**src/rtl/ps2_pkg.sv**
```systemverilog
// Shared constants and types for the PS/2 keyboard front end.
// Scan-code set 2 values, shift-bit positions and the receiver state encoding.
package ps2_pkg;

   localparam logic [7:0] SC_EXT    = 8'hE0;
   localparam logic [7:0] SC_BREAK  = 8'hF0;
   localparam logic [7:0] SC_PAUSE  = 8'hE1;
   localparam logic [7:0] SC_LSHIFT = 8'h12;
   localparam logic [7:0] SC_RSHIFT = 8'h59;
   localparam logic [7:0] SC_CTRL   = 8'h14;
   localparam logic [7:0] SC_CAPS   = 8'h58;

   localparam int SH_SHIFT = 0;
   localparam int SH_CTRL  = 1;
   localparam int SH_CAPS  = 2;

   typedef enum logic [1:0] {RX_IDLE, RX_DATA, RX_PARITY, RX_STOP} rx_state_t;

endpackage

```
**src/rtl/ps2_rx.sv**
```systemverilog
// PS/2 frame receiver: pin synchronisers, clock glitch filter, framing FSM, timeout.
// Define PS2_PARITY_CHECK_EN to reject frames whose odd parity does not hold.
module ps2_rx
   import ps2_pkg::*;
#(
   parameter int FILTER_LEN  = 8,
   parameter int TIMEOUT_CYC = 100000
) (
   input  logic       clk_50m,
   input  logic       rst,
   input  logic       ps2_clk,
   input  logic       ps2_data,
   output logic       byte_valid,
   output logic [7:0] byte_data,
   output logic       frame_err
);

   localparam int FW = $clog2(FILTER_LEN + 1);
   localparam int TW = $clog2(TIMEOUT_CYC + 1);

   logic [1:0]    clk_sync, dat_sync;
   logic [FW-1:0] flt_cnt;
   logic          clk_flt, fall;

   // Filtered clock only moves after FILTER_LEN samples disagreeing with it.
   always_ff @(posedge clk_50m) begin
      if (rst) begin
         clk_sync <= 2'b11;
         dat_sync <= 2'b11;
         flt_cnt  <= '0;
         clk_flt  <= 1'b1;
         fall     <= 1'b0;
      end else begin
         clk_sync <= {clk_sync[0], ps2_clk};
         dat_sync <= {dat_sync[0], ps2_data};
         fall     <= 1'b0;
         if (clk_sync[1] == clk_flt) begin
            flt_cnt <= '0;
         end else if (flt_cnt == FW'(FILTER_LEN - 1)) begin
            clk_flt <= clk_sync[1];
            flt_cnt <= '0;
            fall    <= ~clk_sync[1];
         end else begin
            flt_cnt <= flt_cnt + 1'b1;
         end
      end
   end

   rx_state_t     state, state_n;
   logic [2:0]    bit_cnt, bit_cnt_n;
   logic [7:0]    shreg, shreg_n;
   logic [TW-1:0] idle_cnt;
   logic          valid_n, err_n, stop_ok, dat;

   assign dat = dat_sync[1];

`ifdef PS2_PARITY_CHECK_EN
   logic par, par_n;
   assign stop_ok = dat & (^{shreg, par});
`else
   assign stop_ok = dat;
`endif

   always_comb begin
      state_n   = state;
      bit_cnt_n = bit_cnt;
      shreg_n   = shreg;
      valid_n   = 1'b0;
      err_n     = 1'b0;
`ifdef PS2_PARITY_CHECK_EN
      par_n     = par;
`endif
      if (fall) begin
         case (state)
            RX_IDLE: if (!dat) begin
               state_n   = RX_DATA;
               bit_cnt_n = 3'd0;
            end
            RX_DATA: begin
               shreg_n   = {dat, shreg[7:1]};
               bit_cnt_n = bit_cnt + 3'd1;
               if (bit_cnt == 3'd7) state_n = RX_PARITY;
            end
            RX_PARITY: begin
`ifdef PS2_PARITY_CHECK_EN
               par_n   = dat;
`endif
               state_n = RX_STOP;
            end
            default: begin
               state_n = RX_IDLE;
               valid_n = stop_ok;
               err_n   = ~stop_ok;
            end
         endcase
      end else if (state != RX_IDLE && idle_cnt == TW'(TIMEOUT_CYC - 1)) begin
         state_n = RX_IDLE;
         err_n   = 1'b1;
      end
   end

   always_ff @(posedge clk_50m) begin
      if (rst) begin
         state      <= RX_IDLE;
         bit_cnt    <= '0;
         shreg      <= '0;
         idle_cnt   <= '0;
         byte_valid <= 1'b0;
         frame_err  <= 1'b0;
`ifdef PS2_PARITY_CHECK_EN
         par        <= 1'b0;
`endif
      end else begin
         state      <= state_n;
         bit_cnt    <= bit_cnt_n;
         shreg      <= shreg_n;
         byte_valid <= valid_n;
         frame_err  <= err_n;
         idle_cnt   <= (fall || state == RX_IDLE) ? '0 : idle_cnt + 1'b1;
`ifdef PS2_PARITY_CHECK_EN
         par        <= par_n;
`endif
      end
   end

   assign byte_data = shreg;

endmodule

```
**src/rtl/ps2_keyboard.sv**
```systemverilog
// PS/2 keyboard front end: scan-code set 2 decoder, modifier tracking, stretched ready.
// Parity enforcement in the receiver is enabled by defining PS2_PARITY_CHECK_EN.
module ps2_keyboard
   import ps2_pkg::*;
#(
   parameter int FILTER_LEN    = 8,
   parameter int TIMEOUT_CYC   = 100000,
   parameter int READY_STRETCH = 4
) (
   input  logic       clk_50m,
   input  logic       rst,
   input  logic       ps2_clk,
   input  logic       ps2_data,
   output logic [7:0] keyCode,
   output logic       dataReady,
   output logic [2:0] shift,
   output logic       frame_err
);

   logic       byte_valid;
   logic [7:0] byte_data;

   ps2_rx #(.FILTER_LEN(FILTER_LEN), .TIMEOUT_CYC(TIMEOUT_CYC)) u_rx (
      .clk_50m    (clk_50m),
      .rst        (rst),
      .ps2_clk    (ps2_clk),
      .ps2_data   (ps2_data),
      .byte_valid (byte_valid),
      .byte_data  (byte_data),
      .frame_err  (frame_err)
   );

   logic       ext, brk, lsh, rsh;
   logic       ext_n, brk_n, lsh_n, rsh_n, ctrl_n, caps_n, load;
   logic [3:0] rdy_cnt;

   always_comb begin
      ext_n  = ext;
      brk_n  = brk;
      lsh_n  = lsh;
      rsh_n  = rsh;
      ctrl_n = shift[SH_CTRL];
      caps_n = shift[SH_CAPS];
      load   = 1'b0;
      if (byte_valid) begin
         case (byte_data)
            SC_EXT:   ext_n = 1'b1;
            SC_BREAK: brk_n = 1'b1;
            SC_PAUSE: ;
            default: begin
               ext_n = 1'b0;
               brk_n = 1'b0;
               case (byte_data)
                  SC_LSHIFT: lsh_n  = ~brk;
                  SC_RSHIFT: rsh_n  = ~brk;
                  SC_CTRL:   ctrl_n = ~brk;
                  SC_CAPS:   if (!brk) caps_n = ~shift[SH_CAPS];
                  default:   load = ~brk;
               endcase
            end
         endcase
      end
   end

   // rdy_cnt counts the remaining high cycles after the first one.
   always_ff @(posedge clk_50m) begin
      if (rst) begin
         ext       <= 1'b0;
         brk       <= 1'b0;
         lsh       <= 1'b0;
         rsh       <= 1'b0;
         shift     <= '0;
         keyCode   <= '0;
         dataReady <= 1'b0;
         rdy_cnt   <= '0;
      end else begin
         ext             <= ext_n;
         brk             <= brk_n;
         lsh             <= lsh_n;
         rsh             <= rsh_n;
         shift[SH_SHIFT] <= lsh_n | rsh_n;
         shift[SH_CTRL]  <= ctrl_n;
         shift[SH_CAPS]  <= caps_n;
         if (load) begin
            keyCode   <= ext ? {1'b1, byte_data[6:0]} : byte_data;
            dataReady <= 1'b1;
            rdy_cnt   <= 4'(READY_STRETCH - 1);
         end else if (rdy_cnt != 4'd0) begin
            rdy_cnt <= rdy_cnt - 4'd1;
         end else begin
            dataReady <= 1'b0;
         end
      end
   end

endmodule

```
**config.mk**
```make
export PLATFORM = asap7
export DESIGN_NAME = ps2_keyboard
export DESIGN_NICKNAME = d
export VERILOG_FILES = /design/src/rtl/ps2_pkg.sv /design/src/rtl/ps2_rx.sv /design/src/rtl/ps2_keyboard.sv
export SDC_FILE = /design/constraint.sdc
export NUM_CORES = 1
export LEC_CHECK = 0
export BUFFER_PORTS_ARGS = -buffer_cell BUFx4_ASAP7_75t_R
export CORE_ASPECT_RATIO = 1.2
export CORE_MARGIN = 2.5
export CORE_UTILIZATION = 60
export CORNER = TC
export DETAILED_ROUTE_END_ITERATION = 7
export PLACE_DENSITY = 0.81
export SLEW_MARGIN = 20
export SYNTH_ARGS = -nofsm -noshare
export SYNTH_HDL_FRONTEND = slang
export SYNTH_SLANG_ARGS = --single-unit
export TNS_END_PERCENT = 1
```
**constraint.sdc**
```tcl
# times in ps, capacitances in fF
create_clock -name clk_50m -period 385 [get_ports clk_50m]
set_clock_uncertainty 10 [all_clocks]
set_input_delay 38.5 -clock clk_50m [delete_from_list [all_inputs] [get_ports clk_50m]]
set_output_delay 38.5 -clock clk_50m [all_outputs]
set_load 10 [all_outputs]
```
==> After elaboration in Yosys (flattened, before gate mapping) <==
Cells that the tools add are included.
{ "totals": {"ff_bits": 62, "in_bits": 4, "elab_cells": 106} }
{ "op_classes": {"n_addsub": 4, "eq_ne": 17, "n_mux": 26, "bitwise_logic": 11, "n_reduce_logical": 26} }
{ "op_table": {"columns": ["cell", "count"], "rows": [
  ["$eq 8x8->1 const B", 3],
  ["$add 17x1->17 const B", 1],
  ["$eq 17x17->1 const B", 1],
  ["$eq 8x5->1 const B", 2],
  ["$eq 8x7->1 const B", 2],
  ["$mux 1", 14],
  ["$mux 2", 6],
  ["$reduce_or 3->1", 4],
  ["$not 1->1", 10],
  ["$reduce_and 3->1", 3],
  ["$mux 8", 1],
  ["$reduce_and 2->1", 4],
  ["$reduce_bool 2->1", 4],
  ["$reduce_or 2->1", 4],
  ["$ne 3x3->1 const B", 2],
  ["$pmux 2 s3", 1],
  ["$pmux 3 s2", 1],
  ["$reduce_or 5->1", 1],
  ["$add 4x1->4 const B", 1],
  ["$eq 4x3->1 const B", 1],
  ["$ne 2x2->1 const B", 2],
  ["$pmux 1 s2", 2],
  ["$reduce_and 4->1", 1],
  ["$reduce_bool 4->1", 1],
  ["12 further kinds", 12]
]} }

==> Logic depth before layout (Yosys ltp) <==
Gate-level depths: netlist of the first run.
{ "logic_depth": {"ltp_word": 6, "mapped_depth": 6} }

==> Modules after synthesis <==
From an unflattened synthesis of the first run, not the netlist that was laid out.
{ "unflattened": {"cells_unflattened": 311, "area_unflattened_um2": 40.649} }
{ "modules_own_cells": {"columns": ["mod", "instances", "cells_each", "area_each_um2", "seq_area_each_um2"], "rows": [
  ["ps2_rx", 1, 195, 25.982, 12.247],
  ["ps2_keyboard", 1, 116, 14.667, 5.832]
]} }

==> Worst setup path after synthesis of the first run <==
OpenSTA, ideal clock, no wires.
{ "synth_path": {"path_type": "register to register", "from": "reg u_rx.idle_cnt[0]", "to": "reg u_rx.idle_cnt[16]", "arrival_ps": 287.0, "setup_slack_ps": 73.1, "stages_incl_launch_ff": 7, "cell_sequence": "DFFHQNx1 -> OR5x1 -> BUFx3 -> OR4x1 -> OR5x1 -> XOR2x2 -> AND2x4"} }
{ "synth_between": {"elab_chain_len": 1} }
{ "synth_rtl": {"columns": ["element", "line", "text"], "rows": [
  ["from (decl)", "ps2_rx.sv:52", "logic [TW-1:0] idle_cnt;"],
  ["from (signal assigned)", "ps2_rx.sv:119", "idle_cnt <= (fall || state == RX_IDLE) ? '0 : idle_cnt + 1'b1;"],
  ["$add 17x1->17", "ps2_rx.sv:119", null]
]} }
No other way between the ends.
A chain may end at the register's enable or synchronous reset.

==> Worst setup path after layout of the first run <==
{ "layout_path": {"from": "reg u_rx.shreg[0], in the netlist u_rx.byte_data[0]", "to": "reg keyCode[3]"} }
{ "layout_between": {"elab_chain_len": 5, "elab_cells_between_ends": 12, "classes_between": "eq/ne (7); mux (3); reduce/logical (2)"} }
{ "layout_rtl": {"columns": ["element", "line", "text"], "rows": [
  ["from (decl)", "ps2_rx.sv:51", "logic [7:0] shreg, shreg_n;"],
  ["from (signal assigned)", "ps2_rx.sv:116", "shreg <= shreg_n;"],
  ["$eq 8x7->1 / $eq 8x5->1 (equally long branches)", "ps2_keyboard.sv:53", "case (byte_data)"],
  ["$reduce_or 4->1 (no line)", null, null],
  ["$mux 1", "ps2_keyboard.sv:53", null],
  ["$mux 1 (*)", "ps2_keyboard.sv:46", "case (byte_data)"],
  ["$mux 1 (*)", "ps2_keyboard.sv:45", "if (byte_valid) begin"],
  ["to (signal assigned)", "ps2_keyboard.sv:85", "keyCode <= ext ? {1'b1, byte_data[6:0]} : byte_data;"],
  ["to (decl)", "ps2_keyboard.sv:14", "output logic [7:0] keyCode,"]
]} }
Every way passes the cells marked *; elsewhere a longest branch is shown, timed or not.

==> results of run 1 <==
## state kept, by name, indices dropped and copies added, names as in the netlist, 2 cells and up
signal and flops:
u_rx.bit_cnt 3, u_rx.byte_data 8, u_rx.flt_cnt 4, u_rx.state 2, shift 3, u_rx.clk_sync 2, keyCode 8, u_rx.idle_cnt 17
u_rx.dat_sync 2, rdy_cnt 4
## logic make-up (layout without fill, tap and decap cells)
kind of cell    Yosys count  after routing  synth area share (%)
compound gates           61             61                  18.4
flops                    62             62                  45.5
buf+inv                  53             76                  7.04
xor+xnor                  9              9                  3.67
simple gates            108            108                  25.4
## path summary, 6_finish.rpt
| kind | startpoint | end | slack, ps |
|---|---|---|---|
| setup / recovery | u_rx.byte_data[0]$_SDFFE_PP0P_ | keyCode[3]$_SDFFE_PP0P_ | 46 |
| hold / removal | rst | u_rx.frame_err$_SDFF_PP0_ | 10 |
| setup reg to reg | u_rx.byte_data[0]$_SDFFE_PP0P_ | keyCode[3]$_SDFFE_PP0P_ | 46 |
| hold reg to reg | u_rx.clk_sync[0]$_SDFF_PP1_ | u_rx.clk_sync[1]$_SDFF_PP1_ | 35 |
## layout by cell type (no fill, tap or decap)
cell type  instances
AND2x2             6
AND2x4             1
AND3x1            26
AND4x1             2
AND5x1             2
AO211x2            1
AO21x1            18
AO22x1             1
AO31x2             2
AOI211x1           3
AOI21x1            7
BUFx2             14
BUFx3              2
BUFx4             16
BUFx4f             2
BUFx6f             1
DFFHQNx1          62
INVx1             40
INVx3              1
NAND2x1           26
NOR2x1             3
NOR3x1             3
OA211x2           19
OA21x2             2
OA221x2            1
OA31x2             1
OAI21x1            6
OR2x2              9
OR3x1             16
OR4x1              9
OR5x1              5
XNOR2x1            1
XNOR2x2            3
XOR2x2             5
## worst register-to-register path, delay by kind of cell (launching register included)
kind | cells | stage delay (ps)
AND/OR/NAND/NOR | 3 | 138
flip-flops | 1 | 77
AO/OA/AOI/OAI | 2 | 102
## area by class of cell
cell class                 instances  area share (%)
clock buffer                      13            2.36
clock inverter                     1           0.166
inverter                          40            3.99
multi-input combinational        178            43.0
sequential                        62            41.2
tap                               64            4.26
timing repair buffer              22            4.96
## power by group through the flow
stage / clock network (mW) / registers (mW) / logic (mW)
finish: 0.101 / 0.190 / 0.00538
global route: 0.108 / 0.190 / 0.00567
CTS: 0.102 / 0.190 / 0.00542
detailed placement: 0 / 0.198 / 0.00492
global placement: 0 / 0.198 / 0.00491
floorplan: 0 / 0.198 / 0.00357
## per-layer routing
metal	wire length [um]	part of all wire [%]
M7	0	0
M4	45	7.6
M6	0	0
M3	298	50
M5	10	1.7
M2	236	40
## repair_timing
action	CTS	global route
resized for setup	0	0
hold buffers	3	0
endpoints found under the hold margin	9	0
==> qor.csv, run 1 <==
metric;value;unit
syn_inst;293;
drtPass1Iterations;4;
grt_pass1_wl;991;um
finalCritPeriodShare;88.1;%
finalHoldViolations;0;
dpl_worst_slack;52.2;ps
clock_latency;61;ps
fin_area;43.8;um^2
grt_use_m2;8.87;%
cp.required;423;ps
synth_common_cells;DFFHQNx1 (62), INVx1 (40), AND3x1 (26), NAND2x1 (26), OA211x2 (19);
arrival;377;ps
cp.depth;5;
multiInputGateArea;18.9;um^2
start_util;62.6;%
slowest_stage;DFFHQNx1;
setup_tns;0;ps
p_int;0.231;mW
worstPathCellList;NAND2x1, OR5x1, OA221x2, NAND2x1, OA211x2;
rr_worst_depth;5;
synth.avg_cell_area;0.136;um^2
synth_ff_type;DFFHQNx1;
die_w;12.4;um
p_total;0.296;mW
io_pins;17;
yosys.area.top_type;DFFHQNx1;
core-area;63.5;um^2
dp_cells;363;
routabilityCongestion;0.552;
grt_busiest_layer;M2;
finalNonFillerCells;380;
antenna_cells;0;
drtIter0Drc;68;
syn2layout_area_growth;10.3;%
crit_family;simple AND/OR/NAND/NOR gates;
startpoint_type;register;
grt_usage;4.32;%
power.share.sequential;64.2;%
synthDistinctLibCells;31;
slowest_delay;77;ps
use_m4;1.87;%
holdPathStages;3;
cts_buffers;9;
fp.dieH;13.9;um
clockBufferDepth;2;
drive_above_1_share;27.2;%
fin_ws;45.6;ps
grt_max_degree;33;
cpMostUsedCell;NAND2x1;
yosys_register_bits;62;
finalCriticalPeriod;339;ps
critPathMaxFanout;13;
fmax;2.95;GHz
p_sw;0.0655;mW
peakVddDrop;1.73;mV
maxSlewViolCount;0;
avgViaCountPerCell;6.41;
dp_hpwl;433;um
clkTransAtPathRegs;29;ps
clock_sinks;62;
fin_util;69.1;%
drv_cap;0;
synth_area;39.7;um^2
finalNetCount;317;
cts_max_level;3;
ant_nets;0;
cellPowerDensity;6760;nW/um^2
drcViolationCount;0;
via_count;2437;
gr-total-overflow;0;
first_global_vias;2264;
hp-class;in2reg;
crit_path_end_kind;register;
portBuffers;16;
tightest_slew;127;ps
wl;591;um
p_leak;41.0;nW
nFillCells;333;
synth_warnings;1;
routedWlPerCell;1.56;um
grt_setup_unrepaired;false;
status;finished clean;
post-cts-setup-buffers;0;
use_m3;8.72;%
synth_fp_nets;297;
ff_latch_area;18.1;um^2
clkPwrFrac;34.0;%
slew_headroom;60.3;%
hold_ws;10.2;ps
fp-row-count;32;
pwr-share-comb;1.8;%
cts_tree;built;
die_area;173;um^2
critPathKind;reg2reg;
cts_root_buf;BUFx2;
dpl-instance-area;42.5;um^2
yosysMostFrequentCell;DFFHQNx1;
finalSetupViolCount;0;
ys_top_cells_by_area;DFFHQNx1 (45%), AND3x1 (5.7%), NAND2x1 (5.7%), OA211x2 (5.6%), INVx1 (4.4%);
synth_top_area_share;45.5;%
swShare;22.1;%
crit_buf_inv;0;
yosysSeqAreaShare;45.5;%
async_reset_ff_share;0;%
Note: power is estimated with default switching activity, not from simulation.
==> run 2, diff against run 1 <==
--- a/config.mk
+++ b/config.mk
@@ -5,13 +5,14 @@
 export SDC_FILE = /design/constraint.sdc
 export NUM_CORES = 1
 export LEC_CHECK = 0
+export ABC_AREA = 1
 export BUFFER_PORTS_ARGS = -buffer_cell BUFx4_ASAP7_75t_R
 export CORE_ASPECT_RATIO = 1.2
 export CORE_MARGIN = 2.5
 export CORE_UTILIZATION = 60
 export CORNER = TC
 export DETAILED_ROUTE_END_ITERATION = 7
-export PLACE_DENSITY = 0.81
+export PLACE_DENSITY = 0.8
 export SLEW_MARGIN = 20
 export SYNTH_ARGS = -nofsm -noshare
 export SYNTH_HDL_FRONTEND = slang
==> run 2 against run 1 <==
Effect of this change:
- sequential power increased by 7%
- largest cell class unchanged
- largest power group unchanged
- first-iteration DRC count decreased by 8.8%
- register-to-register slack gained 45 ps
- clock-buffer cell count up 3
- critical path type unchanged
- highest routed layer unchanged
==> qor.csv, run 2 <==
metric;value;unit;change
status;finished clean;;
syn_inst;366;;+25%
clkTransAtPathRegs;34;ps;+5 ps
clockBufferDepth;2;;unchanged
synthDistinctLibCells;28;;-9.7%
grt_usage;4.56;%;+0.24 points
ctsResizeCount;0;;unchanged
cpMostUsedCell;NAND2x2;;
setup_tns;0;ps;unchanged
routabilityCongestion;0.569;;+3.0%
synthSimpleGateAreaFrac;35.8;%;+10 points
finalNonFillerCells;462;;+22%
cts_tree;built;;
io_pins;17;;unchanged
arrival;334;ps;-43 ps
synth_area;46.7;um^2;+18%
slowest_stage;DFFHQNx1;;
synth_warnings;1;;unchanged
synth_common_cells;DFFHQNx1 (62), INVx1 (53), NAND2x1 (51);;
critPathMaxFanout;9;;-4
synth_ff_type;DFFHQNx1;;
core-area;75.5;um^2;+19%
fp.dieH;14.7;um;+5.4%
slew_headroom;57.6;%;-2.7 points
via_count;2804;;+15%
reg2reg_to;rdy_cnt[3]$_SDFFE_PP0P_;;
multiInputGateArea;24.8;um^2;+31%
slowest_delay;81;ps;+4 ps
m2_length;269;um;+14%
final_cell_mix;DFFHQNx1 (62), INVx1 (53), NAND2x1 (51);;
ant_nets;0;;unchanged
rr_worst_depth;7;;+2
p_int;0.303;mW;+31%
cp.required;425;ps;+2 ps
fp-row-count;35;;+9.4%
layout_commonest_cell;DFFHQNx1;;
yosysSeqAreaShare;38.7;%;-6.8 points
crit_path_end_kind;register;;
p_sw;0.0905;mW;+38%
async_reset_ff_share;0;%;unchanged
synth-xor-area-share;0.343;%;-3.3 points
finalCritPeriodShare;76.4;%;-12 points
tightest_slew;136;ps;+8.59 ps
r2r_setup_slack;91;ps;+45 ps
gr-total-overflow;0;;unchanged
largest_register_ffs;17;;unchanged
wl_m4;37;um;-18%
grt_pass1_wl;1.15;mm;+16%
rr_startpoint;u_rx.byte_data[5]$_SDFFE_PP0P_;;
dr_wl_m3;338;um;+13%
synth_comb_area_leader;simple AND/OR/NAND/NOR gates;;
yosys.area.top_type;DFFHQNx1;;
min_to;u_rx.clk_sync[0]$_SDFF_PP1_;;
finalCriticalPeriod;294;ps;-45.4 ps
grt_max_degree;23;;-30%
start_util;61.9;%;-0.75 points
hp-start;ps2_clk;;
drcViolationCount;0;;unchanged
peakVddDrop;2.02;mV;+17%
yosys_register_bits;62;;unchanged
dp_hpwl;518;um;+20%
swShare;23.0;%;+0.86 points
routedWlPerCell;1.43;um;-8.1%
ff_latch_area;18.1;um^2;unchanged
wl;660;um;+12%
power.share.sequential;51.5;%;-13 points
hp-class;in2reg;;
avgViaCountPerCell;6.07;;-5.4%
portBuffers;16;;unchanged
regMostFlops;u_rx.idle_cnt;;
clkPwrFrac;40.5;%;+6.5 points
startpoint_type;register;;
clock_sinks;62;;unchanged
clock_latency;63;ps;+2 ps
synth_fp_nets;370;;+25%
cts_root_buf;BUFx2;;
p_leak;46.7;nW;+14%
fmax;3.40;GHz;+15%
synth.avg_cell_area;0.128;um^2;-5.8%
drv_cap;0;;unchanged
critPathKind;reg2reg;;
drtPass1Iterations;4;;unchanged
maxSlewViolCount;0;;unchanged
die_area;192;um^2;+11%
synth_compound_area_share;16.9;%;-1.5 points
antenna_cells;0;;unchanged
cts_buffers;9;;unchanged
finalSetupViolCount;0;;unchanged
ys_top_cells_by_area;DFFHQNx1 (39%), NAND2x1 (9.5%), NOR2x1 (6.4%), AOI21x1 (6.2%), NAND3x1 (5.8%);;
cts_max_level;3;;unchanged
first_global_vias;2776;;+23%
dp_cells;443;;+22%
syn2layout_area_growth;10.7;%;
synth-adder-area-share;0;%;unchanged
finalHoldViolations;0;;unchanged
drive_above_1_share;22.2;%;-5.0 points
grt_setup_unrepaired;false;;
nFillCells;405;;+22%
die_w;13.1;um;+5.1%
holdPathStages;3;;unchanged
synth_top_area_share;38.7;%;-6.8 points
finalNetCount;391;;+23%
drtIter0Drc;62;;-8.8%
pwr-share-comb;8.0;%;+6.2 points
cellPowerDensity;7610;nW/um^2;+13%
yosysMostFrequentCell;DFFHQNx1;;
worstPathCellList;NAND2x2, NOR3x1, NAND2x2, NAND2x2, NOR2x2, NAND2x2, AND3x2;;
## run 2: worst max-delay path: cells and delay by family (launching register included)
family	cells	cell delay, ps
simple gates	7	187
flops	1	81
## run 2: stage by stage
step	setup slack [ps]	hold slack [ps]	power [mW]	cell area [um^2]	utilization, %
CTS	90.6	7.20	0.396	51.7	68.5
global placement	97.8	36.1	0.243	49.6	65.6
detailed placement	95.1	36.9	0.243	49.6	65.6
global route	81.1	2.61	0.403	51.7	68.5
finish	91.0	9.62	0.394	51.7	68.5
floorplan	108	35.7	0.240	46.7	-
## run 2: logic make-up after synthesis
kind of cell / Yosys count
AND/OR/NAND/NOR: 162
flip-flops: 62
AO/OA/AOI/OAI: 70
XOR/XNOR: 1
buffers and inverters: 71
## run 2: repair_timing
action                                 4_1_cts  5_1_grt
hold buffers                                 3        0
setup buffers                                0        0
endpoints found under the hold margin        9        0
## run 2: power by group through the flow
stage | clock network, mW | registers (mW) | logic (mW)
floorplan | 0 | 0.211 | 0.0287
global placement | 0 | 0.211 | 0.0314
detailed placement | 0 | 0.212 | 0.0313
CTS | 0.161 | 0.203 | 0.0319
global route | 0.167 | 0.203 | 0.0333
finish | 0.159 | 0.203 | 0.0315
## run 2: area by class of cell
type / count / share of cell area [%]
clock buffer: 16 / 3.80
inverter: 61 / 5.64
multi-input combinational: 233 / 47.9
sequential: 62 / 34.9
tap: 70 / 3.94
timing repair buffer: 20 / 3.75
## run 2: worst max path at each step
stage | from | endpoint | slack, ps | cells after the start
finish | u_rx.byte_data[5]$_SDFFE_PP0P_ | rdy_cnt[3]$_SDFFE_PP0P_ | 91 | 7
global route | u_rx.byte_data[5]$_SDFFE_PP0P_ | rdy_cnt[3]$_SDFFE_PP0P_ | 81 | 7
CTS | u_rx.byte_data[5]$_SDFFE_PP0P_ | rdy_cnt[3]$_SDFFE_PP0P_ | 91 | 7
detailed placement | u_rx.byte_data[5]$_SDFFE_PP0P_ | rdy_cnt[3]$_SDFFE_PP0P_ | 95 | 7
global placement | u_rx.byte_data[1]$_SDFFE_PP0P_ | rdy_cnt[2]$_SDFFE_PP0P_ | 98 | 7
floorplan | u_rx.byte_data[3]$_SDFFE_PP0P_ | rdy_cnt[2]$_SDFFE_PP0P_ | 108 | 8
## run 2: per-layer routing
metal	GRT usage [%]	part of all wire, %	vias up
M1	-	-	1213
M5	1.61	2.3	0
M2	9.51	41	1509
M4	1.50	5.6	18
M6	0	0	0
M7	0	0	-
M3	9.45	51	64
==> run 3, diff against run 2 <==
--- a/config.mk
+++ b/config.mk
@@ -5,14 +5,14 @@
 export SDC_FILE = /design/constraint.sdc
 export NUM_CORES = 1
 export LEC_CHECK = 0
-export ABC_AREA = 1
+export ABC_AREA = 0
 export BUFFER_PORTS_ARGS = -buffer_cell BUFx4_ASAP7_75t_R
 export CORE_ASPECT_RATIO = 1.2
 export CORE_MARGIN = 2.5
-export CORE_UTILIZATION = 60
+export CORE_UTILIZATION = 54
 export CORNER = TC
 export DETAILED_ROUTE_END_ITERATION = 7
-export PLACE_DENSITY = 0.8
+export PLACE_DENSITY = 0.77
 export SLEW_MARGIN = 20
 export SYNTH_ARGS = -nofsm -noshare
 export SYNTH_HDL_FRONTEND = slang
==> constraint.sdc (replaced) <==
# times in ps, capacitances in fF
create_clock -name clk_50m -period 267 [get_ports clk_50m]
set_clock_uncertainty 10 [all_clocks]
set_input_delay 26.7 -clock clk_50m [delete_from_list [all_inputs] [get_ports clk_50m]]
set_output_delay 26.7 -clock clk_50m [all_outputs]
set_load 10 [all_outputs]
==> run 3 against run 2 <==
Effect of this change:
- the flow now finishes with violations (setup timing)
- combinational power down 70%
- clock-buffer cell count down 4
- clock power up 21%
- non-clock buffer count up 51
- critical path type unchanged
- largest power group unchanged
==> qor.csv, run 3 (synthesized netlist as in run 1, its figures left out) <==
metric;value;unit;change
status;finished with violations;;
violations;setup timing;;
arrival;325;ps;-8 ps
drtIter0Drc;89;;+44%
finalSetupViolCount;7;;+7
antenna_cells;0;;unchanged
hp-class;in2reg;;
routedWlPerCell;1.51;um;+5.4%
dr_wl_m3;343;um;+1.5%
wl_m4;42;um;+14%
first_global_vias;2625;;-5.4%
dp_hpwl;483;um;-6.8%
via_count;2716;;-3.1%
grt_setup_unrepaired;true;;
fin_util;68.3;%;-0.17 points
finalNetCount;366;;-6.4%
finalCritPeriodShare;108;%;+31 points
final_cell_mix;DFFHQNx1 (62), BUFx3 (43), INVx1 (39);;
m2_length;249;um;-7.4%
clock_sinks;62;;unchanged
avgViaCountPerCell;6.24;;+2.9%
wl;655;um;-0.76%
die_w;12.8;um;-1.7%
io_pins;17;;unchanged
cellPowerDensity;9750;nW/um^2;+28%
crit_path_end_kind;register;;
dpl_worst_slack;-27.3;ps;-122 ps
cts_buffers;9;;unchanged
drtPass1Iterations;4;;unchanged
finalCriticalPeriod;287;ps;-6.76 ps
critPathKind;reg2reg;;
fin_ws;-20.2;ps;-111 ps
grt_usage;4.53;%;-0.026 points
peakVddDrop;2.53;mV;+25%
fp-row-count;34;;-2.9%
grt_pass1_wl;1.11;mm;-3.1%
routabilityCongestion;0.535;;-6.0%
clockBufferDepth;2;;unchanged
fmax;3.48;GHz;+2.4%
regMostFlops;u_rx.idle_cnt;;
start_util;55.7;%;-6.2 points
syn2layout_area_growth;22.7;%;
cts_root_buf;BUFx2;;
gr-total-overflow;0;;unchanged
finalHoldViolations;0;;unchanged
p_total;0.476;mW;+21%
die_area;185;um^2;-3.5%
tightest_slew;67.1;ps;-68.5 ps
ant_nets;0;;unchanged
cts_max_level;3;;unchanged
clock_latency;63;ps;about the same
core-area;71.4;um^2;-5.5%
critPathMaxFanout;4;;-5
top_layer_used;M5;;
p_leak;51.7;nW;+11%
cp.required;305;ps;-120 ps
drive_above_1_share;37.6;%;+15 points
cts_tree;built;;
drcViolationCount;0;;unchanged
layout_commonest_cell;DFFHQNx1;;
fp.dieH;14.4;um;-1.8%
largest_register_ffs;17;;unchanged
grt_max_degree;18;;-22%
drv_cap;0;;unchanged
portBuffers;16;;unchanged
clkTransAtPathRegs;33;ps;about the same
maxSlewViolCount;0;;unchanged
slew_headroom;79.0;%;+21 points
startpoint_type;register;;
setup_tns;-83.4;ps;-83.4 ps
[run 3: final cells by class]
type                    instances  area, um^2
flip-flops and latches         62        18.1
well taps                      68        1.98
clock buffers                  12        1.28
multi-input cells             178        18.9
clock inverters                 4       0.321
repair buffers                 71        6.49
inverters                      40        1.76
fillers                       367        22.6
[run 3: repair_timing]
action / CTS / global route
setup buffers: 0 / 4
hold buffers: 9 / 0
pin swaps: 5 / 4
setup endpoints to repair: 10 / 19
resized for setup: 1 / 0
endpoints found under the hold margin: 12 / 0
[run 3: stage by stage]
stage	instances	cell area, um^2	hold WS (ps)
after global placement	406	46.2	36.0
after floorplan	293	39.7	26.8
after detailed placement	406	46.2	36.1
after global routing	435	48.8	12.8
after CTS	431	48.4	15.8
final	435	48.8	18.8
[run 3: path summary, 6_finish.rpt]
| check | from | end | slack (ps) | cells after the start |
|---|---|---|---|---|
| setup reg to reg | u_rx.idle_cnt[4]$_SDFF_PP0_ | u_rx.state[0]$_SDFFE_PP0P_ | -20 | 6 |
| hold reg to reg | u_rx.dat_sync[0]$_SDFF_PP1_ | u_rx.dat_sync[1]$_SDFF_PP1_ | 32 | 1 |
| setup / recovery | u_rx.idle_cnt[4]$_SDFF_PP0_ | u_rx.state[0]$_SDFFE_PP0P_ | -20 | 6 |
| hold / removal | rst | u_rx.clk_flt$_SDFFE_PP1P_ | 19 | 4 |
[run 3: report_power, final]
group          total, mW  leakage [nW]  internal (mW)  switching [mW]
sequential         0.274          13.6          0.273        0.000691
combinational    0.00938          36.2        0.00441         0.00493
clock              0.193          1.89         0.0880           0.105
[run 3: routing by layer]
metal  global-route usage, %  vias up
M1                         -     1144
M2                      8.88     1453
M3                      9.66      102
M4                      1.40       17
M5                      1.97        0
M6                         0        0
M7                         0        -
[run 3: critical path, cell delays in order (launching register included)]
cell and delay, ps:
DFFHQNx1 57, OR5x1 53, BUFx3 24, OR5x1 47, OA31x2 30, OR4x1 41
OAI21x1 10
